===== src/rtl/fetch_pkg.sv =====
// Shared definitions for the instruction prefetch unit.
//   pc_sel_e      : redirect source encoding on pc_sel.
//   fetch_state_e : prefetch control FSM states.
//   is_jump_sel() : true for the pc_sel codes that actually redirect.
package fetch_pkg;

    typedef enum logic [1:0] {
        PcSeq  = 2'b00,
        PcAlu  = 2'b01,
        PcImm  = 2'b10,
        PcRsvd = 2'b11
    } pc_sel_e;

    typedef enum logic [1:0] {
        StBoot   = 2'b00,
        StRun    = 2'b01,
        StHalted = 2'b10
    } fetch_state_e;

    // Reserved code behaves like sequential, so only ALU/IMM redirect.
    function automatic logic is_jump_sel(logic [1:0] sel);
        return (sel == PcAlu) || (sel == PcImm);
    endfunction

endpackage


===== src/rtl/fetch_prefetch_if.sv =====
// Bus bundle between the prefetch unit, instruction memory and decode.
//   imem_req/imem_addr/imem_rdata : synchronous memory read (data one cycle after req).
//   instr_valid/instr_ready/instr_data/instr_pc : decode handshake.
// master = prefetch unit, slave = memory + decode side.
interface fetch_prefetch_if #(
    parameter int unsigned ADDR_WIDTH = 11,
    parameter int unsigned DATA_WIDTH = 32
);
    logic                  imem_req;
    logic [ADDR_WIDTH-1:0] imem_addr;
    logic [DATA_WIDTH-1:0] imem_rdata;
    logic                  instr_valid;
    logic                  instr_ready;
    logic [DATA_WIDTH-1:0] instr_data;
    logic [ADDR_WIDTH-1:0] instr_pc;

    modport master (
        output imem_req,
        output imem_addr,
        input  imem_rdata,
        output instr_valid,
        input  instr_ready,
        output instr_data,
        output instr_pc
    );

    modport slave (
        input  imem_req,
        input  imem_addr,
        output imem_rdata,
        input  instr_valid,
        output instr_ready,
        input  instr_data,
        input  instr_pc
    );
endinterface


===== src/rtl/fetch_queue.sv =====
// Synchronous FIFO holding fetched {pc, instruction} entries.
//   clk, rst_n : clock, async active-low reset
//   flush      : empty the queue; wins over push and pop
//   push/wdata : write an entry (ignored when full)
//   pop        : drop the head entry (ignored when empty)
//   rdata      : head entry, count : occupancy, empty : count == 0
module fetch_queue #(
    parameter int unsigned DEPTH = 4,
    parameter int unsigned WIDTH = 43,
    localparam int unsigned PtrW = $clog2(DEPTH),
    localparam int unsigned CntW = PtrW + 1
) (
    input  logic             clk,
    input  logic             rst_n,
    input  logic             flush,
    input  logic             push,
    input  logic [WIDTH-1:0] wdata,
    input  logic             pop,
    output logic [WIDTH-1:0] rdata,
    output logic [CntW-1:0]  count,
    output logic             empty
);

    logic [WIDTH-1:0] mem_q [DEPTH];
    logic [PtrW-1:0]  wr_ptr_q, wr_ptr_d;
    logic [PtrW-1:0]  rd_ptr_q, rd_ptr_d;
    logic [CntW-1:0]  count_q, count_d;
    logic             full;
    logic             do_push, do_pop;

    assign empty   = (count_q == '0);
    assign full    = (count_q == CntW'(DEPTH));
    assign do_push = push && !full && !flush;
    assign do_pop  = pop && !empty && !flush;
    assign rdata   = mem_q[rd_ptr_q];
    assign count   = count_q;

    always_comb begin
        wr_ptr_d = wr_ptr_q;
        rd_ptr_d = rd_ptr_q;
        count_d  = count_q;
        if (flush) begin
            wr_ptr_d = '0;
            rd_ptr_d = '0;
            count_d  = '0;
        end else begin
            // Pointers wrap naturally since DEPTH is a power of two.
            if (do_push) wr_ptr_d = wr_ptr_q + PtrW'(1);
            if (do_pop)  rd_ptr_d = rd_ptr_q + PtrW'(1);
            unique case ({do_push, do_pop})
                2'b10:   count_d = count_q + CntW'(1);
                2'b01:   count_d = count_q - CntW'(1);
                default: count_d = count_q;
            endcase
        end
    end

    always_ff @(posedge clk or negedge rst_n) begin
        if (!rst_n) begin
            wr_ptr_q <= '0;
            rd_ptr_q <= '0;
            count_q  <= '0;
        end else begin
            wr_ptr_q <= wr_ptr_d;
            rd_ptr_q <= rd_ptr_d;
            count_q  <= count_d;
        end
    end

    // Storage needs no reset: entries are only visible through count.
    always_ff @(posedge clk) begin
        if (do_push) mem_q[wr_ptr_q] <= wdata;
    end

endmodule


===== src/rtl/fetch_prefetch.sv =====
// Instruction prefetch unit: issues sequential reads to a synchronous
// instruction memory, buffers responses in a small queue and presents them
// to decode with their word address. Redirects flush the queue and restart
// fetch at the target.
//   clk, rst_n            : clock, async active-low reset
//   pc_sel, redirect      : redirect source and qualifier
//   alu_addr, imm_addr    : redirect targets
//   halt                  : stop issuing requests (queue still drains)
//   queue_count           : current queue occupancy
//   bus (master)          : memory request/response and decode handshake
module fetch_prefetch
    import fetch_pkg::*;
#(
    parameter int unsigned ADDR_WIDTH  = 11,
    parameter int unsigned DATA_WIDTH  = 32,
    parameter int unsigned QUEUE_DEPTH = 4,
    parameter int unsigned RESET_PC    = 0,
    localparam int unsigned CntW = $clog2(QUEUE_DEPTH) + 1
) (
    input  logic                  clk,
    input  logic                  rst_n,
    input  logic [1:0]            pc_sel,
    input  logic                  redirect,
    input  logic [ADDR_WIDTH-1:0] alu_addr,
    input  logic [ADDR_WIDTH-1:0] imm_addr,
    input  logic                  halt,
    output logic [CntW-1:0]       queue_count,
    fetch_prefetch_if.master      bus
);

    localparam int unsigned EntryW = ADDR_WIDTH + DATA_WIDTH;

    fetch_state_e          state_q, state_d;
    logic [ADDR_WIDTH-1:0] fetch_pc_q, fetch_pc_d;
    logic                  in_flight_q, in_flight_d;
    logic [ADDR_WIDTH-1:0] tag_q, tag_d;

    logic                  jump;
    logic [ADDR_WIDTH-1:0] target;
    logic [ADDR_WIDTH-1:0] req_addr;
    logic [CntW:0]         occupancy;
    logic                  issue;
    logic                  q_push, q_pop, q_empty;
    logic [EntryW-1:0]     q_wdata, q_rdata;
    logic [CntW-1:0]       q_count;

    // FSM next state
    always_comb begin
        state_d = state_q;
        unique case (state_q)
            StBoot:   state_d = StRun;
            StRun:    if (halt) state_d = StHalted;
            StHalted: if (!halt) state_d = StRun;
            default:  state_d = StBoot;
        endcase
    end

    // Request generation and fetch_pc update
    always_comb begin
        jump      = redirect && is_jump_sel(pc_sel);
        target    = (pc_sel == PcAlu) ? alu_addr : imm_addr;
        req_addr  = jump ? target : fetch_pc_q;
        // In-flight response already owns a queue slot, so count it.
        occupancy = (CntW + 1)'(q_count) + (CntW + 1)'(in_flight_q);
        // A redirect discards queue and in-flight data, so space is guaranteed.
        issue     = (state_q == StRun) && (jump || (occupancy < (CntW + 1)'(QUEUE_DEPTH)));

        fetch_pc_d = fetch_pc_q;
        if (issue) begin
            fetch_pc_d = req_addr + ADDR_WIDTH'(1);
        end else if (jump) begin
            // Not issuing (boot/halted): resume fetching at the target itself.
            fetch_pc_d = target;
        end
        in_flight_d = issue;
        tag_d       = issue ? req_addr : tag_q;
    end

    always_ff @(posedge clk or negedge rst_n) begin
        if (!rst_n) begin
            state_q     <= StBoot;
            fetch_pc_q  <= ADDR_WIDTH'(RESET_PC);
            in_flight_q <= 1'b0;
            tag_q       <= '0;
        end else begin
            state_q     <= state_d;
            fetch_pc_q  <= fetch_pc_d;
            in_flight_q <= in_flight_d;
            tag_q       <= tag_d;
        end
    end

    // Response arriving in a redirect cycle belongs to the old stream.
    assign q_push  = in_flight_q && !jump;
    assign q_wdata = {tag_q, bus.imem_rdata};
    assign q_pop   = bus.instr_ready && !q_empty;

    fetch_queue #(
        .DEPTH (QUEUE_DEPTH),
        .WIDTH (EntryW)
    ) u_queue (
        .clk   (clk),
        .rst_n (rst_n),
        .flush (jump),
        .push  (q_push),
        .wdata (q_wdata),
        .pop   (q_pop),
        .rdata (q_rdata),
        .count (q_count),
        .empty (q_empty)
    );

    always_comb begin
        bus.imem_req    = issue;
        bus.imem_addr   = req_addr;
        bus.instr_valid = !q_empty;
        // Gate with valid so stale storage never shows when the queue is empty.
        bus.instr_data  = q_empty ? '0 : q_rdata[DATA_WIDTH-1:0];
        bus.instr_pc    = q_empty ? '0 : q_rdata[EntryW-1:DATA_WIDTH];
        queue_count     = q_count;
    end

endmodule

===== src/flat_wrapper.sv =====
// flat-port wrapper written by rule: the top's interface ports become plain ports
module fetch_prefetch_flat import fetch_pkg::*;
#(
    parameter int unsigned ADDR_WIDTH  = 11,
    parameter int unsigned DATA_WIDTH  = 32,
    parameter int unsigned QUEUE_DEPTH = 4,
    parameter int unsigned RESET_PC    = 0,
    localparam int unsigned CntW = $clog2(QUEUE_DEPTH) + 1
)
  (clk, rst_n, pc_sel, redirect, alu_addr, imm_addr, halt, queue_count, bus_imem_req, bus_imem_addr, bus_imem_rdata, bus_instr_valid, bus_instr_ready, bus_instr_data, bus_instr_pc);
  fetch_prefetch_if #(.ADDR_WIDTH(ADDR_WIDTH), .DATA_WIDTH(DATA_WIDTH)) bus_i ();
  input  logic clk;
  input  logic rst_n;
  input  logic [1:0] pc_sel;
  input  logic redirect;
  input  logic [ADDR_WIDTH-1:0] alu_addr;
  input  logic [ADDR_WIDTH-1:0] imm_addr;
  input  logic halt;
  output logic [CntW-1:0] queue_count;
  output wire logic [$bits(bus_i.imem_req)-1:0] bus_imem_req;
  output wire logic [$bits(bus_i.imem_addr)-1:0] bus_imem_addr;
  input wire logic [$bits(bus_i.imem_rdata)-1:0] bus_imem_rdata;
  output wire logic [$bits(bus_i.instr_valid)-1:0] bus_instr_valid;
  input wire logic [$bits(bus_i.instr_ready)-1:0] bus_instr_ready;
  output wire logic [$bits(bus_i.instr_data)-1:0] bus_instr_data;
  output wire logic [$bits(bus_i.instr_pc)-1:0] bus_instr_pc;
  assign bus_imem_req = bus_i.imem_req;
  assign bus_imem_addr = bus_i.imem_addr;
  assign bus_i.imem_rdata = bus_imem_rdata;
  assign bus_instr_valid = bus_i.instr_valid;
  assign bus_i.instr_ready = bus_instr_ready;
  assign bus_instr_data = bus_i.instr_data;
  assign bus_instr_pc = bus_i.instr_pc;
  fetch_prefetch #(.ADDR_WIDTH(ADDR_WIDTH), .DATA_WIDTH(DATA_WIDTH), .QUEUE_DEPTH(QUEUE_DEPTH), .RESET_PC(RESET_PC)) u_core (.clk(clk), .rst_n(rst_n), .pc_sel(pc_sel), .redirect(redirect), .alu_addr(alu_addr), .imm_addr(imm_addr), .halt(halt), .queue_count(queue_count), .bus(bus_i));
endmodule

===== config.mk =====
export PLATFORM = ihp-sg13g2
export DESIGN_NAME = fetch_prefetch_flat
export DESIGN_NICKNAME = d
export VERILOG_FILES = /design/src/rtl/fetch_pkg.sv /design/src/rtl/fetch_prefetch_if.sv /design/src/rtl/fetch_queue.sv /design/src/rtl/fetch_prefetch.sv /design/src/flat_wrapper.sv
export SDC_FILE = /design/constraint.sdc
export NUM_CORES = 1
export LEC_CHECK = 0
export ABC_AREA = 1
export BUFFER_PORTS_ARGS = -buffer_cell sg13g2_buf_2
export CAP_MARGIN = 30
export CORE_MARGIN = 18
export CORE_UTILIZATION = 40
export CTS_CLUSTER_SIZE = 4
export DETAILED_ROUTE_END_ITERATION = 10
export MAX_ROUTING_LAYER = Metal4
export SETUP_SLACK_MARGIN = 0.02
export SLEW_MARGIN = 20
export SYNTH_ARGS = -nofsm -noshare
export SYNTH_HDL_FRONTEND = slang
export SYNTH_SLANG_ARGS = --single-unit

===== constraint.sdc =====
create_clock -name clk -period 1.5 [get_ports clk]
set_input_delay 0.225 -clock clk [delete_from_list [all_inputs] [get_ports clk]]
set_output_delay 0.225 -clock clk [all_outputs]
set_load 0.1 [all_outputs]

==> results.py, run 1 <==
metrics = {
    "global_routing": {
        "track_usage_pct": 10.7,
        "grt_max_degree": 9,
        "overflow": 0,
        "antenna_found_initial": 0,
        "grt_pass1_vias": 8960,
        "grt_pass1_wl_um": 57000,
    },
    "die": {
        "die_h_um": 247,
        "row_count": 55,
        "ios": 120,
        "n_tap_cell": 0,
        "die_area_um2": 60800,
        "core_um2": 43700,
        "initial_core_util_pct": 40.6,
        "die_width_um": 247,
    },
    "timing": {
        "setup_ws_ns": 0.0150,
        "whs_ns": 0.0561,
        "skew_ns": 0.00706,
        "finalSetupViolCount": 0,
        "grt_setup_unrepaired": "yes",
        "drv_fanout": 0,
        "period_needed_ns": 1.48,
        "final_hold_viol_count": 0,
        "slew_headroom_pct": 89.8,
        "slew_viol_final": 0,
        "fin_crit_sh_pct": 99.0,
        "tightest_slew_ns": 0.256,
        "fmax_mhz": 673,
    },
    "setup_path": {
        "arrival_ns": 1.26,
        "cp-start-kind": "flop",
        "crit_top_cell": "buf_16",
        "cp-end-kind": "output port",
        "crit_type": "reg2out",
        "crit_chain": "inv_4 > buf_16 > buf_16 > buf_1 > nand2b_1 > nand3_1 > a21oi_2 > buf_16",
        "cp_slowest_cell": "dfrbpq_2",
        "worstPathRequired_ns": 1.27,
        "max_stage_delay_ns": 0.23,
        "crit_fanout": 7,
    },
    "cts": {
        "root_buffer": "buf_8",
        "hold_buffers": 0,
        "cts_max_level": 3,
        "clk_latency_ns": 0.32,
        "cts.sinks": 204,
        "tritoncts": "done",
        "cts_made_buffers": 60,
        "clockBufferDepth": 3,
        "cts.reportedPaths.clkPinSlew_ns": 0.02,
    },
    "cells_and_area": {
        "diodes": 0,
        "multiInputGateArea_um2": 6890,
        "finalCoreUtilization_pct": 61.7,
        "drive_above_1_share_pct": 23.3,
        "layout.nets": 1650,
        "finalInstanceArea_um2": 27000,
        "fillerInstances": 2154,
        "regArea_um2": 10000,
        "syn2layout_area_growth_pct": 52.1,
    },
    "yosys": {
        "synth_flop_cell": "dfrbpq_1",
        "yosys.area.top_type_share_pct": 56.3,
        "synthCells": 1148,
        "synth_cell_types": 26,
        "yosys_warnings": 1,
        "synth.cell_area_um2": 17700,
        "ys_seq_area_share_pct": 56.3,
        "synth_largest_area_cell": "dfrbpq_1",
        "synth.ff_latch_count": 204,
        "avgSynthCellArea_um2": 15.5,
        "synthTopCellsByArea": "dfrbpq_1 (56%), o21ai_1 (12%), nand2_1 (8.7%), a21oi_1 (5.1%), nand2b_1 (4.8%)",
    },
    "drt": {
        "first_pass_iters": 4,
        "postRouteWirelength_um": 35700,
        "viasPerCell": 5.24,
        "ant_nets": 0,
        "wl_per_cell_um": 22.3,
        "drc": 0,
        "vias": 8395,
        "drt_iter0_drc": 339,
    },
    "place": {
        "dp_hpwl_um": 26300,
        "io_buffers": 119,
        "dpl_cell_area_um2": 23300,
        "preCtsSetupSlack_ns": -0.0682,
        "gp_congestion": 0.667,
    },
    "hold_path": {
        "hold_path.class": "in2reg",
    },
    "power": {
        "power_mw": 35.2,
        "power_density_nw_per_um2": 1300,
        "p_leak_nw": 1320,
        "ir_worst_vdd_mv": 21.4,
    },
    "run": {
        "maxCapViolCount": 0,
    },
    "outcome": {
        "status": "finished, final reports clean",
    },
}
-- sequential cells by signal, summed over array words and instances (netlist names) --
signal,count
u_core.u_queue.rd_ptr_q,2
u_core.fetch_pc_q,11
u_core.u_queue.mem_q,172
u_core.state_q,2
u_core.in_flight_q,1
u_core.u_queue.wr_ptr_q,2
u_core.tag_q,11
u_core.u_queue.count,3
-- timing repair --
item                                    4_1_cts  5_1_grt
gates resized for setup                      85       32
endpoints found under the setup margin       44       72
pin swaps                                    29       26
gates cloned                                  0        0
hold endpoints to repair                      0        0
setup buffers                                 5        3
-- where the power goes --
group | switching, mW | internal [mW]
clock | 2.20 | 5.89
sequential | 0.791 | 10.8
combinational | 8.37 | 7.16
-- critical path, delay by kind of cell (launching register included) --
family	cells	cell delay, ns
buffers and inverters	5	0.41
flip-flops	1	0.23
AND/OR/NAND/NOR	2	0.15
AO/OA/AOI/OAI	1	0.14
-- cells by family after synthesis --
family,synth area share (%)
other,0.0409
AND/OR/NAND/NOR,18.4
XOR/XNOR,0.736
buffers and inverters,7.03
flip-flops,56.3
AO/OA/AOI/OAI,17.5
-- per-stage QoR --
stage | setup TNS (ns) | instances
floorplan | -0.668 | 1319
global placement | 0 | 1519
detailed placement | -2.07 | 1519
CTS | -0.249 | 1600
global route | -2.63 | 1603
finish | 0 | 1603
-- routing by layer --
metal	share of wire [%]	routed length, um	vias up	global-route usage, %
Metal1	-	-	4635	-
Metal4	1.0	374	0	0
Metal5	0	0	-	-
Metal2	54	19200	3685	18.7
Metal3	45	16100	75	12.8
-- path summary, 6_finish.rpt --
path | endpoint | startpoint | depth (start not counted) | slack [ns]
setup / recovery | bus_instr_data[12] | u_core.u_queue.rd_ptr_q[0]$_DFFE_PN0P_ | 8 | 0.02
hold / removal | u_core.state_q[0]$_DFFE_PN0P_ | halt | 2 | 0.06
setup reg to reg | u_core.u_queue.count[2]$_DFFE_PN0P_ | u_core.u_queue.count[0]$_DFFE_PN0P_ | 11 | 0.15
hold reg to reg | u_core.u_queue.mem_q[1][34]$_DFFE_PP_ | u_core.u_queue.mem_q[1][34]$_DFFE_PP_ | 2 | 0.28
max in group asynchronous | u_core.fetch_pc_q[7]$_DFF_PN0_ | rst_n | 2 | 1.06
min in group asynchronous | u_core.fetch_pc_q[9]$_DFF_PN0_ | rst_n | 1 | 0.14
-- final cells by class --
cell class,instances,share of cell area (%)
Multi-Input combinational cell,753,25.5
Tie cell,172,4.63
Clock buffer,76,10.5
Sequential cell,204,37.1
Inverter,110,2.41
Timing Repair Buffer,288,19.9
-- Yosys cell counts, types with 5 or more instances --
cell type,number
o21ai_1,238
nor2_1,27
a21oi_1,99
buf_1,59
nand2b_1,93
buf_2,18
nand2_2,8
nand2_1,213
dfrbpq_1,204
nand3_1,54
inv_1,108
xnor2_1,5
-- layout by cell type, fill, tap and decap left out --
cell and instances:
buf_8 39, nor3_2 1, nand2_2 14, xor2_1 4, inv_8 3, buf_4 26, a21oi_2 68, xnor2_1 5
buf_16 120, tiehi 172, dfrbpq_2 5, o21ai_1 238, nor2b_1 1, inv_1 102, nand3_1 54, inv_4 1
nand2b_1 93, buf_2 87, nand2_1 207, dfrbpq_1 199, nor2_2 5, nor2b_2 1, inv_2 4, a21oi_1 33
nor2_1 24, nor3_1 2, a21o_1 1, nand4_1 1, buf_1 92, and3_1 1
Note: power is estimated with default switching activity, not from simulation.
==> run 2: changes to the inputs <==
--- a/config.mk
+++ b/config.mk
@@ -8,7 +8,7 @@
 export ABC_AREA = 1
 export BUFFER_PORTS_ARGS = -buffer_cell sg13g2_buf_2
 export CAP_MARGIN = 30
-export CORE_MARGIN = 18
+export CORE_MARGIN = 20
 export CORE_UTILIZATION = 40
 export CTS_CLUSTER_SIZE = 4
 export DETAILED_ROUTE_END_ITERATION = 10
==> run 2 against run 1 <==
The flow now finishes with violations (negative setup slack). Hold slack worse by 0.0013 ns. Global-route usage shrank 0.26 points. Largest cell class unchanged. Critical path depth stayed put. Non-clock buffer count up 13. Critical endpoint is now bus_instr_pc[7]. Die area up 3.3%. Cell count grew 0.81%. Power down 0.17%. Sequential power hardly changed. First-iteration DRC count down 7.4%. Sequential share of layout area up 0.10 points. Largest power group unchanged. Combinational power is essentially flat.
==> results.py, run 2 (same netlist as run 1, synthesis figures left out) <==
metrics = {
    "outcome": {
        "status": "finished with violations",
        "violations": "negative setup slack",
    },
    "die": {
        "die_width_um": 251,
        "initial_core_util_pct": 40.6,
        "die_h_um": 251,
        "ios": 120,
        "core_um2": 43700,
        "n_tap_cell": 0,
        "die_area_um2": 62800,
        "row_count": 55,
    },
    "timing": {
        "finalSetupViolCount": 4,
        "grt_setup_unrepaired": "yes",
        "final_hold_viol_count": 0,
        "slew_viol_final": 0,
        "fmax_mhz": 660,
        "tightest_slew_ns": 0.231,
        "setup_ws_ns": -0.0151,
        "drv_fanout": 0,
        "slew_headroom_pct": 90.8,
        "skew_ns": 0.00488,
        "whs_ns": 0.0549,
        "period_needed_ns": 1.52,
        "fin_crit_sh_pct": 101,
    },
    "place": {
        "gp_congestion": 0.671,
        "io_buffers": 119,
        "dpl_cell_area_um2": 23000,
        "preCtsSetupSlack_ns": -0.177,
        "place_inst": 1518,
        "dp_hpwl_um": 26300,
    },
    "setup_path": {
        "reg2reg_to": "u_core.u_queue.count[2]$_DFFE_PN0P_",
        "cp-start-kind": "flop",
        "r2r_cells": 13,
        "crit_type": "reg2out",
        "crit_fanout": 6,
        "arrival_ns": 1.29,
        "worstPathRequired_ns": 1.27,
        "cp-end-kind": "output port",
        "r2r_slack_ns": 0.13,
        "r2r_start": "u_core.u_queue.count[0]$_DFFE_PN0P_",
    },
    "global_routing": {
        "grt_max_degree": 9,
        "overflow": 0,
        "antenna_found_initial": 0,
        "grt_pass1_vias": 8968,
        "track_usage_pct": 10.5,
        "grt_pass1_wl_um": 56800,
    },
    "power": {
        "p_leak_nw": 1320,
        "power_mw": 35.1,
        "ir_worst_vdd_mv": 18.6,
        "power_density_nw_per_um2": 1310,
    },
    "hold_path": {
        "hold_path_depth": 2,
        "hold_path.class": "in2reg",
        "hold_end": "u_core.state_q[0]$_DFFE_PN0P_",
        "min_from": "halt",
    },
    "cts": {
        "clockBufferDepth": 3,
        "cts_max_level": 3,
        "clk_latency_ns": 0.32,
        "tritoncts": "done",
        "cts_made_buffers": 60,
        "cts.reportedPaths.clkPinSlew_ns": 0.02,
        "cts.sinks": 204,
        "root_buffer": "buf_8",
    },
    "cells_and_area": {
        "layout.nets": 1663,
        "layout_common_cells": "o21ai_1 (238), nand2_1 (207), dfrbpq_1 (199), tiehi (172), buf_16 (120)",
        "fin_cells": 1616,
        "largest_reg_flops": 172,
        "syn2layout_area_growth_pct": 51.7,
        "drive_above_1_share_pct": 22.6,
        "finalInstanceArea_um2": 26900,
        "diodes": 0,
        "largest_register": "u_core.u_queue.mem_q",
        "final_common_cell": "o21ai_1",
        "biggestRegsByFlops": "u_core.u_queue.mem_q x172, u_core.fetch_pc_q x11, u_core.tag_q x11",
    },
    "drt": {
        "first_pass_iters": 7,
        "wl_per_cell_um": 22.1,
        "postRouteWirelength_um": 35700,
        "viasPerCell": 5.23,
        "vias": 8453,
        "ant_nets": 0,
        "drc": 0,
        "drt_iter0_drc": 314,
    },
    "run": {
        "maxCapViolCount": 0,
    },
}
[run 2: cell count changes in the layout (fill, tap and decap cells not counted)]
cell,change
buf_2,+2
inv_1,-2
nor2_1,+1
inv_2,+2
buf_1,+25
buf_4,-6
inv_8,-1
a21oi_2,+2
buf_8,-8
a21oi_1,-2
inv_4,+1
nor2_2,-1
[run 2: cell type report]
class	instances	area [um^2]
fill	2171	16800
sequential	204	10000
multi-input combinational	753	6890
timing repair buffer	301	5290
clock buffer	76	2830
tie	172	1250
inverter	110	646
[run 2: worst max path at each step]
stage	startpoint	depth (start not counted)	to
6_report	u_core.u_queue.rd_ptr_q[0]$_DFFE_PN0P_	8	bus_instr_pc[7]
5_1_grt	u_core.u_queue.rd_ptr_q[0]$_DFFE_PN0P_	8	bus_instr_data[31]
4_1_cts	u_core.u_queue.rd_ptr_q[0]$_DFFE_PN0P_	8	bus_instr_data[3]
3_5_place_dp	pc_sel[1]	10	u_core.u_queue.mem_q[0][3]$_DFFE_PP_
3_3_place_gp	pc_sel[1]	10	u_core.u_queue.mem_q[0][30]$_DFFE_PP_
2_1_floorplan	pc_sel[1]	11	u_core.fetch_pc_q[10]$_DFF_PN0_
[run 2: power by group]
group,switching [mW],internal [mW]
sequential,0.778,10.8
clock,2.16,5.89
combinational,8.42,7.11
[run 2: layer usage]
layer | up-vias | GRT usage, % | wire (um)
Metal1 | 4656 | - | -
Metal2 | 3712 | 18.5 | 19500
Metal3 | 85 | 12.3 | 15800
Metal4 | 0 | 0 | 381
Metal5 | - | - | 0
[run 2: worst max-delay path: stages, from the launching register on]
cell	delay (ns)
dfrbpq_2	0.25
inv_8	0.06
buf_1	0.09
buf_8	0.09
buf_8	0.08
a21oi_1	0.07
o21ai_1	0.09
a21oi_2	0.13
buf_16	0.12
[run 2: stage by stage]
stage                     utilization [%]  TNS, ns
after floorplan                         -   -0.668
after global placement               52.7    -3.33
after detailed placement             52.7   -10.65
after CTS                            60.9   -0.351
after global routing                 61.6    -2.67
final                                61.6  -0.0287
[run 2: what timing repair did]
action	in CTS	in global routing
resized for setup	100	35
pin swaps	38	26
setup buffers	11	13
endpoints found under the setup margin	44	109
hold buffers	0	0
==> run 3: changes to the inputs <==
--- a/config.mk
+++ b/config.mk
@@ -9,10 +9,11 @@
 export BUFFER_PORTS_ARGS = -buffer_cell sg13g2_buf_2
 export CAP_MARGIN = 30
 export CORE_MARGIN = 20
-export CORE_UTILIZATION = 40
+export CORE_UTILIZATION = 58
 export CTS_CLUSTER_SIZE = 4
 export DETAILED_ROUTE_END_ITERATION = 10
 export MAX_ROUTING_LAYER = Metal4
+export PLACE_DENSITY = 0.82
 export SETUP_SLACK_MARGIN = 0.02
 export SLEW_MARGIN = 20
 export SYNTH_ARGS = -nofsm -noshare
==> constraint.sdc (replaced) <==
create_clock -name clk -period 1.5 [get_ports clk]
set_input_delay 0.225 -clock clk [delete_from_list [all_inputs] [get_ports clk]]
set_output_delay 0.225 -clock clk [all_outputs]
set_load 0.02 [all_outputs]
==> run 3 against run 2 <==
The flow now finishes without violations. Clock skew rose by 0.0079 ns. Global-route usage grew 4.6 points. Cell count shrank 1.1%. Non-clock buffer count shrank 7. Cell area down 7.6%. Combinational power down 40%. Critical path depth increased by 2. Critical endpoint is now u_core.u_queue.wr_ptr_q[1]$_DFFE_PN0P_. Highest routed layer unchanged.
==> results.py, run 3 (same netlist as run 1, synthesis figures left out) <==
metrics = {
    "power": {
        "pwr-share-comb_pct": 32.1,
        "internal-power_mw": 20.8,
        "p_seq_share_pct": 40.2,
        "power_density_nw_per_um2": 1160,
        "power_frac_clock_pct": 27.6,
        "p_leak_nw": 561,
        "p_sw_mw": 8.12,
        "p_sw_share_pct": 28.1,
        "power_mw": 28.9,
        "ir_worst_vdd_mv": 17.4,
    },
    "drt": {
        "drc": 0,
        "first_pass_iters": 5,
        "drt_iter0_drc": 541,
        "wl_per_cell_um": 26.2,
        "vias": 9354,
        "viasPerCell": 5.85,
        "postRouteWirelength_um": 41900,
        "ant_nets": 0,
    },
    "die": {
        "die_h_um": 215,
        "n_tap_cell": 0,
        "die_width_um": 215,
        "row_count": 45,
        "initial_core_util_pct": 59.7,
        "die_area_um2": 46200,
        "ios": 120,
        "core_um2": 29700,
    },
    "cts": {
        "clockBufferDepth": 3,
        "clk_latency_ns": 0.33,
        "cts_made_buffers": 60,
        "cts_max_level": 3,
        "cts.reportedPaths.clkPinSlew_ns": 0.02,
        "hold_buffers": 0,
        "root_buffer": "buf_8",
        "tritoncts": "done",
        "cts.sinks": 204,
    },
    "timing": {
        "period_needed_ns": 1.49,
        "slew_headroom_pct": 87.5,
        "fmax_mhz": 670,
        "slew_viol_final": 0,
        "grt_setup_unrepaired": "yes",
        "final_hold_viol_count": 0,
        "fin_crit_sh_pct": 99.5,
        "skew_ns": 0.0128,
        "tightest_slew_ns": 0.314,
        "fin_setup_tns_ns": 0,
        "drv_fanout": 0,
        "finalSetupViolCount": 0,
    },
    "cells_and_area": {
        "drive_above_1_share_pct": 20.4,
        "layout_common_cells": "o21ai_1 (238), nand2_1 (211), dfrbpq_1 (200), tiehi (172), buf_2 (130)",
        "fillerInstances": 973,
        "syn2layout_area_growth_pct": 40.1,
        "biggestRegsByFlops": "u_core.u_queue.mem_q x172, u_core.fetch_pc_q x11, u_core.tag_q x11",
        "largest_reg_flops": 172,
        "final_common_cell": "o21ai_1",
        "layout.nets": 1656,
        "largest_register": "u_core.u_queue.mem_q",
        "fin_cells": 1598,
        "diodes": 0,
    },
    "hold_path": {
        "hold_end": "u_core.state_q[0]$_DFFE_PN0P_",
        "hold_path_depth": 2,
        "hold_path.class": "in2reg",
        "min_from": "halt",
    },
    "setup_path": {
        "r2r_slack_ns": 0.007,
        "crit_type": "reg2reg",
        "r2r_start": "u_core.u_queue.count[1]$_DFFE_PN0P_",
        "cp-end-kind": "flop",
        "r2r_cells": 10,
        "worstPathRequired_ns": 1.69,
        "reg2reg_to": "u_core.u_queue.wr_ptr_q[1]$_DFFE_PN0P_",
        "cp-start-kind": "flop",
        "crit_fanout": 8,
        "arrival_ns": 1.68,
    },
    "global_routing": {
        "antenna_found_initial": 0,
        "grt_pass1_wl_um": 59300,
        "track_usage_pct": 15.0,
        "grt_max_degree": 9,
        "grt_pass1_vias": 8994,
        "overflow": 0,
    },
    "place": {
        "dp_hpwl_um": 26400,
        "place_inst": 1517,
        "gp_congestion": 0.714,
        "io_buffers": 119,
    },
    "outcome": {
        "status": "finished, final reports clean",
    },
    "run": {
        "maxCapViolCount": 0,
    },
}
==> run 3: stage by stage <==
stage	area (um^2)	hold WS (ns)	setup WS, ns	util, %
CTS	23900	0.0431	0.0201	80.6
global placement	20800	0.273	0.0341	70.1
finish	24900	0.0626	0.00711	83.6
detailed placement	20800	0.279	-0.0844	70.1
floorplan	19000	0.260	0.105	-
global route	24900	0.0547	-0.0801	83.6
==> run 3: what timing repair did <==
item | CTS | global route
setup buffers | 6 | 11
pin swaps | 3 | 41
resized for setup | 67 | 94
endpoints found under the setup margin | 150 | 195
==> run 3: layout make-up <==
type	count	area [um^2]	area share [%]
tie cells	172	1250	5.02
clock buffers	65	2750	11.1
flip-flops and latches	204	10000	40.2
multi-input cells	753	6670	26.9
repair buffers	294	3530	14.2
inverters	110	644	2.59
==> run 3: critical path, cell delays in order, from the launching register on <==
cell	delay, ns
dfrbpq_2	0.19
inv_2	0.04
nand2_2	0.07
o21ai_1	0.21
nor2_2	0.14
nand3_1	0.10
buf_4	0.15
buf_4	0.10
buf_1	0.15
buf_2	0.12
nand3_1	0.08
==> run 3: worst max-delay path by stage <==
stage	from	endpoint	slack [ns]
global placement	pc_sel[1]	u_core.u_queue.mem_q[3][5]$_DFFE_PP_	0.03
CTS	u_core.u_queue.rd_ptr_q[0]$_DFFE_PN0P_	bus_instr_data[15]	0.02
finish	u_core.u_queue.count[1]$_DFFE_PN0P_	u_core.u_queue.wr_ptr_q[1]$_DFFE_PN0P_	0.007
floorplan	pc_sel[1]	u_core.fetch_pc_q[10]$_DFF_PN0_	0.10
detailed placement	pc_sel[1]	u_core.u_queue.wr_ptr_q[1]$_DFFE_PN0P_	-0.08
global route	u_core.u_queue.rd_ptr_q[1]$_DFFE_PN0P_	bus_instr_data[31]	-0.08
==> run 3: power by group through the flow <==
stage | clock network (mW) | logic (mW) | registers [mW]
floorplan | 0 | 4.52 | 11.3
global route | 8.24 | 10.1 | 11.8
detailed placement | 0 | 7.06 | 11.6
finish | 8.00 | 9.29 | 11.6
global placement | 0 | 6.81 | 11.5
CTS | 7.96 | 7.73 | 11.6
==> run 3: metal layers <==
layer	global-route usage, %	wire (um)	vias to the layer above
Metal5	-	0	-
Metal4	0.685	3090	0
Metal3	15.4	16000	442
Metal2	28.9	22900	4278
Metal1	-	-	4634
